$ cat src/rtl/quire_to_posit_4_0.sv
// Quire-to-posit<4,0> converter: 3-stage pipeline (magnitude, code, sign/flags) with a one-entry skid latch.
// Optional macro QUIRE_TO_POSIT_EOW_ONLY_EN: only end-of-window beats produce an output beat.
module quire_to_posit_4_0 #(
    parameter  int LOG_NB_ACCUM = 10,
    localparam int QW           = 9 + LOG_NB_ACCUM
) (
    input  logic          clk,
    input  logic          rst_n,
    input  logic          rts_i,
    output logic          rtr_o,
    input  logic          sow_i,
    input  logic          eow_i,
    input  logic [QW-1:0] data_i,
    input  logic          sign_i,
    input  logic          zero_i,
    input  logic          NaR_i,
    input  logic          rtr_i,
    output logic          rts_o,
    output logic          sow_o,
    output logic          eow_o,
    output logic [3:0]    posit_o,
    output logic          NaR_o,
    output logic          zero_o
);

    logic          process_en;
    logic          in_take;

    logic          skid_valid;
    logic [QW-1:0] skid_data;
    logic          skid_sign, skid_zero, skid_nar, skid_sow, skid_eow;

    logic          src_valid, src_keep;
    logic [QW-1:0] src_data;
    logic [QW-1:0] src_mag;
    logic          src_sign, src_zero, src_nar, src_sow, src_eow;

    logic          s1_valid;
    logic [QW-1:0] s1_mag;
    logic          s1_sign, s1_zero, s1_nar, s1_sow, s1_eow;

    logic          s2_valid;
    logic [2:0]    s2_code;
    logic          s2_sign, s2_zero, s2_nar, s2_sow, s2_eow;

    logic [3:0]    s3_posit;

    // Ranges are the round-to-nearest-even decision points between adjacent posit<4,0> values.
    function automatic logic [2:0] mag_to_code(input logic [QW-1:0] m);
        if (m == '0)               return 3'd0;
        else if (m <= QW'(5))      return 3'd1;
        else if (m <= QW'(10))     return 3'd2;
        else if (m <= QW'(13))     return 3'd3;
        else if (m <= QW'(20))     return 3'd4;
        else if (m <= QW'(27))     return 3'd5;
        else if (m <= QW'(48))     return 3'd6;
        else                       return 3'd7;
    endfunction

    assign process_en = rtr_i | ~rts_o;
    assign in_take    = rts_i & rtr_o;

    always_comb begin
        src_valid = skid_valid | in_take;
        src_data  = skid_valid ? skid_data : data_i;
        src_sign  = skid_valid ? skid_sign : sign_i;
        src_zero  = skid_valid ? skid_zero : zero_i;
        src_nar   = skid_valid ? skid_nar  : NaR_i;
        src_sow   = skid_valid ? skid_sow  : sow_i;
        src_eow   = skid_valid ? skid_eow  : eow_i;
        src_mag   = src_data[QW-1] ? (~src_data + QW'(1)) : src_data;
`ifdef QUIRE_TO_POSIT_EOW_ONLY_EN
        src_keep  = src_valid & src_eow;
`else
        src_keep  = src_valid;
`endif
    end

    always_comb begin
        s3_posit = {1'b0, s2_code};
        if (s2_nar)
            s3_posit = 4'b1000;
        else if (s2_zero)
            s3_posit = 4'b0000;
        else if (s2_sign)
            s3_posit = 4'b0000 - {1'b0, s2_code};
    end

    // rtr_o lags process_en by a cycle, so one beat may slip in during a stall; the skid catches it.
    always_ff @(posedge clk) begin
        if (!rst_n) begin
            rtr_o      <= 1'b0;
            skid_valid <= 1'b0;
            skid_data  <= '0;
            skid_sign  <= 1'b0;
            skid_zero  <= 1'b0;
            skid_nar   <= 1'b0;
            skid_sow   <= 1'b0;
            skid_eow   <= 1'b0;
            s1_valid   <= 1'b0;
            s1_mag     <= '0;
            s1_sign    <= 1'b0;
            s1_zero    <= 1'b0;
            s1_nar     <= 1'b0;
            s1_sow     <= 1'b0;
            s1_eow     <= 1'b0;
            s2_valid   <= 1'b0;
            s2_code    <= 3'd0;
            s2_sign    <= 1'b0;
            s2_zero    <= 1'b0;
            s2_nar     <= 1'b0;
            s2_sow     <= 1'b0;
            s2_eow     <= 1'b0;
            rts_o      <= 1'b0;
            posit_o    <= 4'b0000;
            NaR_o      <= 1'b0;
            zero_o     <= 1'b0;
            sow_o      <= 1'b0;
            eow_o      <= 1'b0;
        end else begin
            rtr_o <= process_en;
            if (!process_en && in_take) begin
                skid_valid <= 1'b1;
                skid_data  <= data_i;
                skid_sign  <= sign_i;
                skid_zero  <= zero_i;
                skid_nar   <= NaR_i;
                skid_sow   <= sow_i;
                skid_eow   <= eow_i;
            end
            if (process_en) begin
                skid_valid <= 1'b0;

                s1_valid <= src_keep;
                s1_mag   <= src_mag;
                s1_sign  <= src_sign;
                s1_zero  <= src_zero;
                s1_nar   <= src_nar;
                s1_sow   <= src_sow;
                s1_eow   <= src_eow;

                s2_valid <= s1_valid;
                s2_code  <= mag_to_code(s1_mag);
                s2_sign  <= s1_sign;
                s2_zero  <= s1_zero | (s1_mag == '0);
                s2_nar   <= s1_nar;
                s2_sow   <= s1_sow;
                s2_eow   <= s1_eow;

                rts_o   <= s2_valid;
                posit_o <= s3_posit;
                NaR_o   <= s2_nar;
                zero_o  <= ~s2_nar & (s3_posit == 4'b0000);
                sow_o   <= s2_sow;
                eow_o   <= s2_eow;
            end
        end
    end

endmodule

$ cat config.mk
export PLATFORM = ihp-sg13g2
export DESIGN_NAME = quire_to_posit_4_0
export DESIGN_NICKNAME = d
export VERILOG_FILES = /design/src/rtl/quire_to_posit_4_0.sv
export SDC_FILE = /design/constraint.sdc
export NUM_CORES = 1
export LEC_CHECK = 0
export ABC_AREA = 1
export BUFFER_PORTS_ARGS = -buffer_cell sg13g2_buf_2
export CAP_MARGIN = 10
export CORE_MARGIN = 20
export CORE_UTILIZATION = 33
export CTS_CLUSTER_DIAMETER = 40
export DETAILED_ROUTE_END_ITERATION = 10
export HOLD_SLACK_MARGIN = 0.02
export PLACE_DENSITY = 0.59
export SKIP_LAST_GASP = 1
export SYNTH_ARGS = -nofsm -noshare
export SYNTH_HDL_FRONTEND = slang
export SYNTH_SLANG_ARGS = --single-unit
$ cat constraint.sdc
create_clock -name clk -period 2.5 [get_ports clk]
set_input_delay 0.625 -clock clk [delete_from_list [all_inputs] [get_ports clk]]
set_output_delay 0.625 -clock clk [all_outputs]
set_load 0.1 [all_outputs]
$ cat ihp-sg13g2_excerpts/config.mk
# From ihp-sg13g2/config.mk (excerpt)
# The design's config.mk overrides what is set with ?=.
export DONT_USE_CELLS += \
sg13g2_lgcp_1 \
sg13g2_sighold \
sg13g2_slgcp_1 \
sg13g2_dfrbp_2
export MIN_ROUTING_LAYER    ?= Metal2
export MAX_ROUTING_LAYER    ?= Metal5
$ cat ihp-sg13g2_excerpts/tech.lef
# From ihp-sg13g2/lef/sg13g2_tech.lef (excerpt)
LAYER Metal2
  TYPE ROUTING ;
  DIRECTION VERTICAL ;
  PITCH 0.48 ;
  WIDTH 0.20 ;
END Metal2
LAYER Metal3
  TYPE ROUTING ;
  DIRECTION HORIZONTAL ;
  PITCH 0.42 ;
  WIDTH 0.20 ;
END Metal3
LAYER Metal4
  TYPE ROUTING ;
  DIRECTION VERTICAL ;
  PITCH 0.48 ;
  WIDTH 0.20 ;
END Metal4
LAYER Metal5
  TYPE ROUTING ;
  DIRECTION HORIZONTAL ;
  PITCH 0.42 ;
  WIDTH 0.20 ;
END Metal5
# From ihp-sg13g2/lef/sg13g2_stdcell.lef (excerpt)
SITE CoreSite
  CLASS CORE ;
  SIZE 0.48 BY 3.78 ;
END CoreSite
$ cat ihp-sg13g2_excerpts/setRC.tcl
# From ihp-sg13g2/setRC.tcl (excerpt)
# Resistance in kohm and capacitance in pF, per um of wire. Final timing uses extracted values instead.
set_layer_rc -layer Metal2 -resistance 2.53519E-03 -capacitance 1.69121E-04
set_layer_rc -layer Metal3 -resistance 1.54329E-03 -capacitance 1.82832E-04
set_layer_rc -layer Metal4 -resistance 6.31424E-04 -capacitance 1.66454E-04
set_layer_rc -layer Metal5 -resistance 6.84051E-04 -capacitance 8.57431E-05
set_wire_rc -signal -resistance 2.07259E-03 -capacitance 1.73072E-04
set_wire_rc -clock -resistance 2.48603E-03 -capacitance 1.44812E-04
$ cat ihp-sg13g2_excerpts/cells.lib
/* An excerpt, not the whole library; the values are those that the flow read. It holds, for a
   selection of cell families, the type with the most total area after synthesis (run 1). It also
   covers part of the worst setup path after synthesis (run 1). Some of that path's arcs have their
   delay table, with only the index points near the path's slews and loads. Further tables are
   examples, with their first few index points only. Other cells, attributes and tables are omitted.
   */
/* ihp-sg13g2/lib/sg13g2_stdcell_typ_1p20V_25C.lib */
library (sg13g2_stdcell_typ_1p20V_25C) {
  delay_model : table_lookup;
  capacitive_load_unit (1,pf);
  leakage_power_unit : "1pW";
  time_unit : "1ns";
  voltage_unit : "1V";
  input_threshold_pct_fall : 50;
  input_threshold_pct_rise : 50;
  nom_temperature : 25;
  nom_voltage : 1.2;
  output_threshold_pct_fall : 50;
  output_threshold_pct_rise : 50;
  slew_lower_threshold_pct_fall : 20;
  slew_lower_threshold_pct_rise : 20;
  slew_upper_threshold_pct_fall : 80;
  slew_upper_threshold_pct_rise : 80;
  operating_conditions (sg13g2_stdcell_typ_1p20V_25C) {
    process : 1;
    temperature : 25;
    voltage : 1.2;
  }
  power_lut_template (POWER_7x7ds1) {
    variable_1 : input_transition_time;
    variable_2 : total_output_net_capacitance;
  }
  lu_table_template (TIMING_DELAY_7x7ds1) {
    variable_1 : input_net_transition;
    variable_2 : total_output_net_capacitance;
  }
  power_lut_template (passive_POWER_7x1ds1) {
    variable_1 : input_transition_time;
  }
  cell (sg13g2_a21oi_1) {
    area : 9.072;
    cell_leakage_power : 114.477;
    pin (Y) {
      direction : "output";
      function : "!((A1*A2)+B1)";
    }
    pin (A1) {
      direction : "input";
      capacitance : 0.00301392;
      rise_capacitance : 0.00298592;
      fall_capacitance : 0.00304192;
    }
    pin (A2) {
      direction : "input";
      capacitance : 0.00304949;
      rise_capacitance : 0.00309582;
      fall_capacitance : 0.00300316;
    }
    pin (B1) {
      direction : "input";
      capacitance : 0.00287829;
      rise_capacitance : 0.0029488;
      fall_capacitance : 0.00280779;
    }
  }
  cell (sg13g2_dfrbpq_1) {
    area : 48.9888;
    cell_leakage_power : 510.516;
    pin (Q) {
      direction : "output";
      function : "IQ";
    }
    pin (CLK) {
      direction : "input";
      capacitance : 0.00276968;
      rise_capacitance : 0.00296935;
      fall_capacitance : 0.00253673;
      internal_power () {
        rise_power (passive_POWER_7x1ds1) {
          index_1 ("0.0186, 0.0966");
          values ( \
            "0.0110468, 0.0106605" \
          );
        }
      }
    }
    pin (D) {
      direction : "input";
      capacitance : 0.00141962;
      rise_capacitance : 0.00140953;
      fall_capacitance : 0.00142972;
    }
    pin (RESET_B) {
      direction : "input";
      capacitance : 0.00508666;
      rise_capacitance : 0.00509659;
      fall_capacitance : 0.00507838;
    }
    ff (IQ,IQN) {
      clear : "RESET_B'";
      clocked_on : "CLK";
      next_state : "D";
    }
  }
  cell (sg13g2_nand2_1) {
    area : 7.2576;
    cell_leakage_power : 81.2456;
    pin (Y) {
      direction : "output";
      function : "!(A*B)";
      timing () {
        related_pin : "A";
        timing_sense : negative_unate;
        timing_type : combinational;
        cell_rise (TIMING_DELAY_7x7ds1) {
          index_1 ("0.0966, 0.174");
          index_2 ("0.001, 0.0234");
          values ( \
            "0.0437056, 0.129513", \
            "0.0541793, 0.163308" \
          );
        }
        cell_fall (TIMING_DELAY_7x7ds1) {
          index_1 ("0.0186, 0.0966");
          index_2 ("0.001, 0.0234");
          values ( \
            "0.0301493, 0.124142", \
            "0.0529312, 0.165599" \
          );
        }
      }
      timing () {
        related_pin : "B";
        timing_sense : negative_unate;
        timing_type : combinational;
        cell_rise (TIMING_DELAY_7x7ds1) {
          index_1 ("0.0186, 0.0966, 0.174");
          index_2 ("0.001, 0.0234");
          values ( \
            "0.0264791, 0.090237", \
            "0.0522366, 0.133473", \
            "0.0659379, 0.1681" \
          );
        }
      }
    }
    pin (A) {
      direction : "input";
      capacitance : 0.00288593;
      rise_capacitance : 0.00292764;
      fall_capacitance : 0.00284422;
    }
    pin (B) {
      direction : "input";
      capacitance : 0.00297812;
      rise_capacitance : 0.00309603;
      fall_capacitance : 0.0028602;
    }
  }
  cell (sg13g2_nand3_1) {
    area : 9.072;
    pin (Y) {
      direction : "output";
      function : "!(A*B*C)";
      timing () {
        related_pin : "A";
        timing_sense : negative_unate;
        timing_type : combinational;
        cell_rise (TIMING_DELAY_7x7ds1) {
          index_1 ("0.0186, 0.0966");
          index_2 ("0.001, 0.0234, 0.039");
          values ( \
            "0.0256186, 0.0893872, 0.132626", \
            "0.0492942, 0.132368, 0.176997" \
          );
        }
        cell_fall (TIMING_DELAY_7x7ds1) {
          index_1 ("0.0186, 0.0966, 0.174, 0.3294");
          index_2 ("0.001, 0.0234");
          values ( \
            "0.0439296, 0.180243", \
            "0.0694206, 0.217081", \
            "0.0856332, 0.252329", \
            "0.108146, 0.311207" \
          );
        }
      }
    }
    pin (A) {
      direction : "input";
      capacitance : 0.00287977;
      rise_capacitance : 0.00291574;
      fall_capacitance : 0.0028438;
    }
    pin (B) {
      direction : "input";
      capacitance : 0.00300949;
      rise_capacitance : 0.00311491;
      fall_capacitance : 0.00290407;
    }
    pin (C) {
      direction : "input";
      capacitance : 0.00297917;
      rise_capacitance : 0.00310025;
      fall_capacitance : 0.00285809;
    }
  }
  cell (sg13g2_nor2_2) {
    area : 10.8864;
    pin (Y) {
      direction : "output";
      function : "!(A+B)";
      timing () {
        related_pin : "A";
        timing_sense : negative_unate;
        timing_type : combinational;
        cell_rise (TIMING_DELAY_7x7ds1) {
          index_1 ("0.0186, 0.0966");
          index_2 ("0.001, 0.0234, 0.039");
          values ( \
            "0.0393946, 0.106203, 0.15156", \
            "0.0627281, 0.136898, 0.183051" \
          );
        }
      }
    }
    pin (A) {
      direction : "input";
      capacitance : 0.00580332;
      rise_capacitance : 0.0057576;
      fall_capacitance : 0.00584904;
    }
    pin (B) {
      direction : "input";
      capacitance : 0.00560432;
      rise_capacitance : 0.00575112;
      fall_capacitance : 0.00545751;
    }
  }
  cell (sg13g2_o21ai_1) {
    area : 9.072;
    cell_leakage_power : 126.64;
    pin (Y) {
      direction : "output";
      function : "!((A1+A2)*B1)";
      internal_power () {
        related_pin : "B1";
        rise_power (POWER_7x7ds1) {
          index_1 ("0.0186, 0.0966");
          index_2 ("0.001, 0.0234");
          values ( \
            "0.00172614, 0.00224959", \
            "0.00156982, 0.00200902" \
          );
        }
      }
    }
    pin (A1) {
      direction : "input";
      capacitance : 0.00337155;
      rise_capacitance : 0.00346418;
      fall_capacitance : 0.00327892;
    }
    pin (A2) {
      direction : "input";
      capacitance : 0.0033406;
      rise_capacitance : 0.00352754;
      fall_capacitance : 0.00315366;
    }
    pin (B1) {
      direction : "input";
      capacitance : 0.00320963;
      rise_capacitance : 0.00329962;
      fall_capacitance : 0.00311964;
    }
  }
}
# [After elaboration in Yosys (flattened, before gate mapping)]
# Index checks and enable logic that the tools add are counted.
[op_classes] n_mul=0 addsub=2 n_mux=17 order_cmp=6 n_eq_ne=0 n_div=0 n_reduce_logical=5 shift=0 bitwise=9
[ops] cell="19-bit by 4-bit <= comparator with 1-bit output, second input constant" count=2
[ops] cell="19-bit by 5-bit <= comparator with 1-bit output, second input constant" count=2
[ops] cell="19-bit 2-to-1 mux" count=2
[ops] cell="19-bit by 1-bit adder with 19-bit output, second input constant" count=1
[ops] cell="19-bit by 3-bit <= comparator with 1-bit output, second input constant" count=1
[ops] cell="19-bit by 6-bit <= comparator with 1-bit output, second input constant" count=1
[ops] cell="19-bit zero test" count=1
[ops] cell="19-bit NOT" count=1
[ops] cell="3-bit 2-to-1 mux" count=4
[ops] cell="4-bit 2-to-1 mux" count=3
[ops] cell="1-bit 2-to-1 mux" count=6
[ops] cell="4-bit zero test" count=1
[ops] cell="2-bit 2-to-1 mux" count=2
[ops] cell="1-bit by 3-bit subtractor with 4-bit output, first input constant" count=1
[ops] cell="1-bit NOT" count=3
[ops] cell="1-bit bitwise OR" count=3
[ops] cell="1-bit AND" count=2
[ops] cell="2-bit OR reduction" count=1
[ops] cell="1-bit logical AND" count=1
[ops] cell="1-bit zero test" count=1
[totals] in_bits=28 mem_count=0 rom_bits=0 reg_bits=69 latch_bits=0 ramBits=0

# [Logic depth before layout (Yosys ltp)]
# Gate-level depths: netlist (run 1).
[logic_depth] ltp_word=8 ltp_mapped=15 ltp_nobuf=15

# [Worst setup path after synthesis (run 1)]
# No wires, ideal clock.
[synth_timing] kind="in2reg" startpoint="in data_i[1]" endpoint="reg s1_mag[17]" path_slack_ps=507 arrival_ps=1873 path_stages=14 required_time_ps=2380 cell_sequence="nand2_1 -> nand2_1 -> nor2_2 -> nand3_1 -> nor3_2 -> nand3_1 -> nor3_2 -> nand3_1 -> nor3_2 -> nand3_1 -> nand2_1 -> nand2_1 -> nand3_1 -> nand2_1"
[synth_via] elab_chain_cells=4
[synth_lines] item="start: declaration" line="13" text="input logic [QW-1:0] data_i,"
[synth_lines] item="19-bit 2-to-1 mux" line="65" text="src_data = skid_valid ? skid_data : data_i;"
[synth_lines] item="19-bit NOT" line="71" text="src_mag = src_data[QW-1] ? (~src_data + QW'(1)) : src_data;"
[synth_lines] item="19-bit by 1-bit adder with 19-bit output" line="71"
[synth_lines] item="19-bit 2-to-1 mux" line="71"
[synth_lines] item="end signal: assignment" line="135" text="s1_mag <= src_mag;"
[synth_lines] item="end: declaration" line="39" text="logic [QW-1:0] s1_mag;"
# No other way between the ends.
# A chain may end at the register's enable or synchronous reset.

# [Worst setup path in the final report (run 1)]
[layout_timing] startpoint="reg skid_valid" endpoint="reg s1_mag[17]"
[layout_via] elab_chain_cells=4
[layout_lines] item="start: declaration" line="29" text="logic skid_valid;"
[layout_lines] item="start signal: assignment" line="93" text="skid_valid <= 1'b0;"
[layout_lines] item="start signal: assignment" line="123" text="skid_valid <= 1'b1;"
[layout_lines] item="start signal: assignment" line="132" text="skid_valid <= 1'b0;"
[layout_lines] item="19-bit 2-to-1 mux (*)" line="65"
[layout_lines] item="19-bit NOT" line="71"
[layout_lines] item="19-bit by 1-bit adder with 19-bit output" line="71"
[layout_lines] item="19-bit 2-to-1 mux (*)" line="71"
# Mark *: on every way between the ends. The rest lies on a longest branch, timed or not.

# [Use of the excerpt's cells after synthesis (run 1)]
[synth_cell_usage] cell="dfrbpq_1" count=69 area_um2=3380.2
[synth_cell_usage] cell="o21ai_1" count=90 area_um2=816.5
[synth_cell_usage] cell="nand2_1" count=64 area_um2=464.5
[synth_cell_usage] cell="a21oi_1" count=48 area_um2=435.5
[synth_cell_usage] cell="nand3_1" count=18 area_um2=163.3
[synth_cell_usage] cell="nor2_2" count=1 area_um2=10.9
[synth_cell_usage] cell="types not in the excerpt (17)" count=147 area_um2=1150.3
[synth_cell_usage] cell="total" count=437 area_um2=6421.2

# [Slew, load and delay along the worst setup path after synthesis (run 1)]
# No wires, ideal clock.
[synth_path_start] kind="in2reg" port_arrival_ns=0.6250
[synth_arcs] cell="nand2_1" pins="B->Y" edge_in_out="fall->rise" in_slew_ns=0.0000 fanout=1 output_load_pF=0.0029 arc_delay_ns=0.0255
[synth_arcs] cell="nand2_1" pins="A->Y" edge_in_out="rise->fall" in_slew_ns=0.0251 fanout=3 output_load_pF=0.0122 arc_delay_ns=0.0797
[synth_arcs] cell="nor2_2" pins="A->Y" edge_in_out="fall->rise" in_slew_ns=0.0802 fanout=4 output_load_pF=0.0123 arc_delay_ns=0.0945
[synth_arcs] cell="nand3_1" pins="A->Y" edge_in_out="rise->fall" in_slew_ns=0.0742 fanout=4 output_load_pF=0.0135 arc_delay_ns=0.1429
[synth_arcs] cell="nor3_2" pins="C->Y" edge_in_out="fall->rise" in_slew_ns=0.1445 fanout=3 output_load_pF=0.0089 arc_delay_ns=0.1169
[synth_arcs] cell="nand3_1" pins="A->Y" edge_in_out="rise->fall" in_slew_ns=0.1092 fanout=2 output_load_pF=0.0082 arc_delay_ns=0.1206
[synth_arcs] cell="nor3_2" pins="C->Y" edge_in_out="fall->rise" in_slew_ns=0.1037 fanout=3 output_load_pF=0.0086 arc_delay_ns=0.1066
[synth_arcs] cell="nand3_1" pins="A->Y" edge_in_out="rise->fall" in_slew_ns=0.1018 fanout=4 output_load_pF=0.0135 arc_delay_ns=0.1536
[synth_arcs] cell="nor3_2" pins="C->Y" edge_in_out="fall->rise" in_slew_ns=0.1414 fanout=3 output_load_pF=0.0081 arc_delay_ns=0.1124
[synth_arcs] cell="nand3_1" pins="A->Y" edge_in_out="rise->fall" in_slew_ns=0.1043 fanout=3 output_load_pF=0.0088 arc_delay_ns=0.1234
[synth_arcs] cell="nand2_1" pins="A->Y" edge_in_out="fall->rise" in_slew_ns=0.1114 fanout=1 output_load_pF=0.0029 arc_delay_ns=0.0535
[synth_arcs] cell="nand2_1" pins="A->Y" edge_in_out="rise->fall" in_slew_ns=0.0410 fanout=1 output_load_pF=0.0028 arc_delay_ns=0.0449
[synth_arcs] cell="nand3_1" pins="A->Y" edge_in_out="fall->rise" in_slew_ns=0.0332 fanout=1 output_load_pF=0.0029 arc_delay_ns=0.0358
[synth_arcs] cell="nand2_1" pins="A->Y" edge_in_out="rise->fall" in_slew_ns=0.0388 fanout=1 output_load_pF=0.0014 arc_delay_ns=0.0380
[synth_path_end] arrival_ns=1.8731 required_time_ns=2.3804 path_slack_ns=0.5073

==> impl_metrics.yaml, run 1 <==
final_layout:
  nets: 601
  area_delta_synth_final_pct: 26.6
  drive_gt1_share_pct: 10.3
  n_fill_cell: 1218
  num_antenna_cells: 0
pwr:
  power_density_mw_per_mm2: 380
  ir_drop_v: 0.00450
  p_leak_nw: 706
sta:
  maxSlewViolCount: 0
  rsz0062_at_grt: "no"
  min_period_over_period_pct: 84.6
  period_minus_slack_ps: 2110
  clock.fmax_mhz: 473
  setup_viol: 0
  skew_ps: 5.84
  maxSlewHeadroom_pct: 87.1
  tightest_slew_ps: 322
  hold_viol: 0
  drv_fanout: 1
  fin_tns_setup_ps: 0
  whs_ps: 283
floorplanning:
  tap_cells: 0
  die_x_um: 179
  die_h_um: 179
  fp.coreArea_mm2: 0.0189
  initial_core_util_pct: 33.9
  dieArea_mm2: 0.0322
  rows: 36
  num_io_pins: 38
worst_setup_path:
  cp_top_family: "buffers and inverters"
  crit_type: "flip-flop to flip-flop"
  reg2reg_from: "skid_valid"
  endpoint_kind: "flip-flop"
  crit_path_start_kind: "flip-flop"
  cpMaxStageDelayCell: "dfrbpq_1"
  max_stage_delay_ps: 250
  reg2regPathDepth: 15
  crit_top_cell: "buf_1"
  cp-startpoint: "skid_valid"
  crit_buf_inv: 6
  critPathRequiredTime_ps: 2670
  reg2reg_setup_slack_ps: 390
  path_depth: 15
  reg2reg_to: "s1_mag[17]"
  crit_path_end: "s1_mag[17]"
  crit_path_max_fanout: 8
  crit_chain: "buf_1 > buf_1 > buf_2 > buf_1 > buf_1 > buf_1 > nand2_1 > o21ai_1 > nand3_1 > nor3_2 > nand3_1 > nand2_1 > nand2_1 > nand3_1 > nand2_1"
  cp.arrival_ps: 2290
detailed_routing:
  post_drt_wl_per_cell_um: 19.3
  drt_iter0_markers: 114
  firstDrtPassIters: 4
  metal4_length_um: 156
  routed_wl_mm: 11.2
  wl_metal3_mm: 4.92
  metal2_length_mm: 6.15
  via_count: 3008
  drc_errors: 0
  final_antenna_net_count: 0
  viasPerCell: 5.17
clock_network:
  clockBufferDepth: 2
  cts_hold_buffers: 0
  cts_tree: "done"
  clock-root-buffer: "buf_8"
  cts_max_level: 4
  cts_made_buffers: 17
  cts.repair.resized: 0
  clk_latency_ps: 290
  path_clk_slew_ps: 30
  cts.sink_count: 69
  cts_setup_buffers: 0
place:
  gp_congestion: 0.501
  dpl.hpwl_mm: 8.90
  port_buffers: 37
hold_path:
  hp-class: "flip-flop to flip-flop"
synth:
  ys_seq_area_share_pct: 52.6
  yosys_register_bits: 69
  netlist.area_leader.share_pct: 52.6
  yosysTopAreaCell: "dfrbpq_1"
  synthCells: 437
  synthTopCellsByArea: "dfrbpq_1 53%, o21ai_1 13%, nand2_1 7.2%"
  yosysWarnings: 1
  synth.distinct_cells: 23
  netlist_area_mm2: 0.00642
  avgSynthCellArea_um2: 14.7
outcome:
  status: "complete, but fails checks"
  failed_checks: "fanout limit"
global_route:
  grt_util_all_layers_pct: 5.05
  grt_antenna_before_repair: 0
  grt_max_degree: 17
  grt_pass1_wl_mm: 18.2
  first_global_vias: 3111
  grt_overflow_total: 0
flow_run:
  cap_violations: 0
==> where the power goes <==
| part | switching [mW] | internal, mW |
|---|---|---|
| clock | 0.392 | 0.969 |
| combinational | 0.119 | 0.0544 |
| sequential | 0.0154 | 1.54 |
==> how the worst min path moves through the flow <==
stage,from,endpoint,slack (ps),cells past startpoint
after CTS,s1_eow,s2_eow,280,2
after detailed placement,s1_nar,s2_nar,280,2
after global routing,s1_eow,s2_eow,300,2
after global placement,s1_nar,s2_nar,280,2
after floorplan,skid_data[0],skid_data[0],270,2
final,s1_nar,s2_nar,280,2
==> tightest hold or removal path, stage by stage, from the launching register on <==
cell and delay [ps]:
dfrbpq_1 170, nand2_1 40, o21ai_1 40
==> Yosys cell counts <==
| library cell | n |
|---|---|
| nand2_1 | 64 |
| nand4_1 | 4 |
| nand3_1 | 18 |
| buf_1 | 20 |
| a21o_1 | 11 |
| tiehi | 1 |
| and2_1 | 2 |
| buf_8 | 1 |
| xnor2_1 | 2 |
| nor3_2 | 3 |
| or2_1 | 1 |
| o21ai_1 | 90 |
| nor2_1 | 19 |
| nor3_1 | 4 |
| nor2b_1 | 3 |
| nor4_1 | 3 |
| nor2_2 | 1 |
| nand2b_1 | 4 |
| nand3b_1 | 5 |
| inv_1 | 63 |
| a21oi_1 | 48 |
| buf_2 | 1 |
| dfrbpq_1 | 69 |
==> sequential cells by signal, indices dropped and copies added (netlist names), 3 cells and up <==
name	cells
skid_data	19
posit_o	4
s2_code	3
s1_mag	19
==> cells by family (layout without fill, tap and decap cells) <==
logic type / Yosys count / after routing / share of synthesized area (%)
buffers and inverters: 85 / 162 / 8.11
xor gates and xnor gates: 2 / 2 / 0.452
AOI/OAI and AO/OA: 149 / 149 / 21.7
other: 1 / 69 / 0.113
DFF: 69 / 69 / 52.6
and+or+nand+nor: 131 / 131 / 17.0
==> layer usage <==
| metal | track usage [%] | part of all wire [%] | vias to the layer above |
|---|---|---|---|
| Metal1 | - | - | 1716 |
| Metal2 | 12.9 | 55 | 1264 |
| Metal3 | 7.86 | 44 | 28 |
| Metal4 | 0.0142 | 1.4 | 0 |
| Metal5 | 0 | 0 | - |
==> per-stage QoR <==
stage               area, µm²  total power, mW  instances  setup WS (ps)  util (%)
finish                   8130             3.09        582            386      42.9
global route             8130             3.19        582            164      42.9
floorplan                6910             1.69        505            507         -
CTS                      8130             3.12        582            385      42.9
global placement         7320             1.74        554            260      38.7
detailed placement       7320             1.74        554            218      38.7
==> area by class of cell <==
class                           count  area (µm²)  share of cell area [%]
Clock buffer                       17         749                    9.21
Clock inverter                     11        59.9                   0.736
Inverter                           63         343                    4.22
Multi-Input combinational cell    282        2510                    30.9
Sequential cell                    69        3380                    41.6
Tie cell                           69         501                    6.16
Timing Repair Buffer               71         586                    7.21
==> layout by cell type, fill, tap and decap left out <==
cell / n
tiehi: 69
nand3b_1: 5
nand2_1: 64
nand3_1: 18
nor2_1: 19
nand4_1: 4
buf_2: 39
nand2b_1: 4
nor4_1: 3
xnor2_1: 2
buf_8: 1
o21ai_1: 90
dfrbpq_1: 69
or2_1: 1
nor3_2: 3
buf_1: 32
nor3_1: 4
inv_1: 74
and2_1: 2
a21o_1: 11
nor2b_1: 3
nor2_2: 1
buf_16: 16
a21oi_1: 48
Note: power is estimated with default switching activity, not from simulation.
==> run 2: changes to the inputs <==
==> constraint.sdc (replaced) <==
create_clock -name clk -period 2 [get_ports clk]
set_input_delay 0.5 -clock clk [delete_from_list [all_inputs] [get_ports clk]]
set_output_delay 0.5 -clock clk [all_outputs]
set_load 0.1 [all_outputs]
==> run 2 against run 1 <==
  * The flow still finishes with violations (fanout limit)
  * Worst setup slack worse by 150 ps
  * Sequential cell count stayed put
  * Hold slack better by 2.4 ps
  * Largest cell class unchanged
  * Die area stayed put
  * Maximum frequency is 20% higher
  * Clock power is 25% higher
  * Sequential power is 25% higher
  * Critical path type unchanged
  * Final cell count is 1.4% higher
  * First-iteration DRC count is 32% lower
  * Critical endpoint unchanged
  * Power is 25% higher
  * Combinational power is 26% higher
  * Final area is 0.83% higher
==> impl_metrics.yaml, run 2 (synthesis gave the netlist of run 1 again) <==
sta:
  maxSlewViolCount: 0
  skew_ps: 2.89
  tightest_slew_ps: 239
  hold_viol: 0
  clock.fmax_mhz: 566
  maxSlewHeadroom_pct: 90.5
  setup_viol: 0
  drv_fanout: 1
  rsz0062_at_grt: "no"
  period_minus_slack_ps: 1770
  min_period_over_period_pct: 88.3
worst_setup_path:
  max_stage_delay_ps: 230
  endpoint_kind: "flip-flop"
  crit_top_cell: "nand3_1"
  crit_path_max_fanout: 8
  crit_path_start_kind: "flip-flop"
  crit_chain: "buf_2 > buf_1 > a21oi_1 > nor3_2 > nand3_1 > nor3_2 > nand3_1 > nor3_2 > nand3_1 > nand2_1 > nand2_1 > nand3_1 > nand2_1"
  cp.arrival_ps: 1940
  cpMaxStageDelayCell: "dfrbpq_1"
  crit_type: "flip-flop to flip-flop"
  critPathRequiredTime_ps: 2170
detailed_routing:
  highest_layer: "Metal4"
  metal2_length_mm: 5.87
  viasPerCell: 5.25
  drt_iter0_markers: 77
  firstDrtPassIters: 4
  wl_metal3_mm: 5.14
  post_drt_wl_per_cell_um: 18.8
  final_antenna_net_count: 0
  drc_errors: 0
  routed_wl_mm: 11.1
  metal4_length_um: 91
  via_count: 3099
pwr:
  p_leak_nw: 707
  ir_drop_v: 0.00517
  power_density_mw_per_mm2: 472
place:
  port_buffers: 37
  placed_cell_area_mm2: 0.00738
  gp_congestion: 0.501
  placed_cells: 561
  dpl.hpwl_mm: 8.75
final_layout:
  num_antenna_cells: 0
  mostFrequentLayoutCell: "o21ai_1"
  drive_gt1_share_pct: 11.0
  layout.area.seq_mm2: 0.00338
  top_regs: "s1_mag (19), skid_data (19), posit_o (4)"
  area_delta_synth_final_pct: 27.7
  postLayoutCoreUtil_pct: 43.3
  multi_input_area_mm2: 0.00251
  instances_no_fill: 590
  n_fill_cell: 1186
  final_area_mm2: 0.00820
  nets: 609
  mostFrequentLayoutCells: "90 x o21ai_1, 74 x inv_1, 69 x dfrbpq_1, 69 x tiehi, 64 x nand2_1"
clock_network:
  cts.sink_count: 69
  cts_made_buffers: 17
  path_clk_slew_ps: 30
  clock-root-buffer: "buf_8"
  cts_max_level: 4
  clk_latency_ps: 290
  cts_tree: "done"
  cts_hold_buffers: 0
  clockBufferDepth: 2
hold_path:
  hp-class: "flip-flop to flip-flop"
global_route:
  grt_overflow_total: 0
  first_global_vias: 3250
  grt_pass1_wl_mm: 18.2
  grt_util_all_layers_pct: 4.99
  grt_antenna_before_repair: 0
  grt_max_degree: 17
floorplanning:
  num_io_pins: 38
  fp.coreArea_mm2: 0.0189
  die_h_um: 179
  rows: 36
  tap_cells: 0
  die_x_um: 179
  initial_core_util_pct: 33.9
  dieArea_mm2: 0.0322
flow_run:
  cap_violations: 0
outcome:
  status: "complete, but fails checks"
  failed_checks: "fanout limit"
[run 2: cell types whose count changed in the layout (fill, tap and decap cells not counted), sizes merged]
cell / previous run / this run
buf: 88 / 96
[run 2: layout make-up]
type	instances	area share, %
Clock buffer	17	9.14
Sequential cell	69	41.2
Multi-Input combinational cell	282	30.6
Clock inverter	11	0.730
Tie cell	69	6.11
Inverter	63	4.18
Timing Repair Buffer	79	7.97
[run 2: final timing paths]
kind,startpoint,slack [ps],to,depth (start not counted)
max,skid_valid,230,s1_mag[17],13
min,skid_data[16],290,skid_data[16],2
max reg2reg,skid_valid,230,s1_mag[17],13
min reg2reg,skid_data[16],290,skid_data[16],2
[run 2: repair_timing]
item                       4_1_cts  5_1_grt
gates resized for setup          0        2
setup buffers                    0        1
setup endpoints to repair        0        5
[run 2: metal layers]
metal	up-vias	GRT usage, %
Metal1	1728	-
Metal5	-	0
Metal2	1350	11.7
Metal4	0	0
Metal3	21	8.56
[run 2: critical path, delay by kind of cell, from the launching register on]
kind / cells / cell delay [ps]
flip-flops: 1 / 230
AND/OR/NAND/NOR: 10 / 990
buffers and inverters: 2 / 270
AO/OA/AOI/OAI: 1 / 150
[run 2: through the flow]
step | TNS [ps] | hold slack [ps] | setup WS, ps | power, mW
2_1_floorplan | 0 | 266 | 132 | 2.11
3_3_place_gp | 0 | 277 | 44.3 | 2.18
3_5_place_dp | -9.49 | 281 | -9.49 | 2.18
4_1_cts | 0 | 287 | 124 | 3.90
5_1_grt | 0 | 301 | 15.1 | 4.00
6_report | 0 | 286 | 234 | 3.87
[run 2: power by group]
part | switching [mW] | internal, mW | total [mW]
Clock | 0.490 | 1.21 | 1.70
Sequential | 0.0189 | 1.93 | 1.95
Combinational | 0.150 | 0.0700 | 0.220
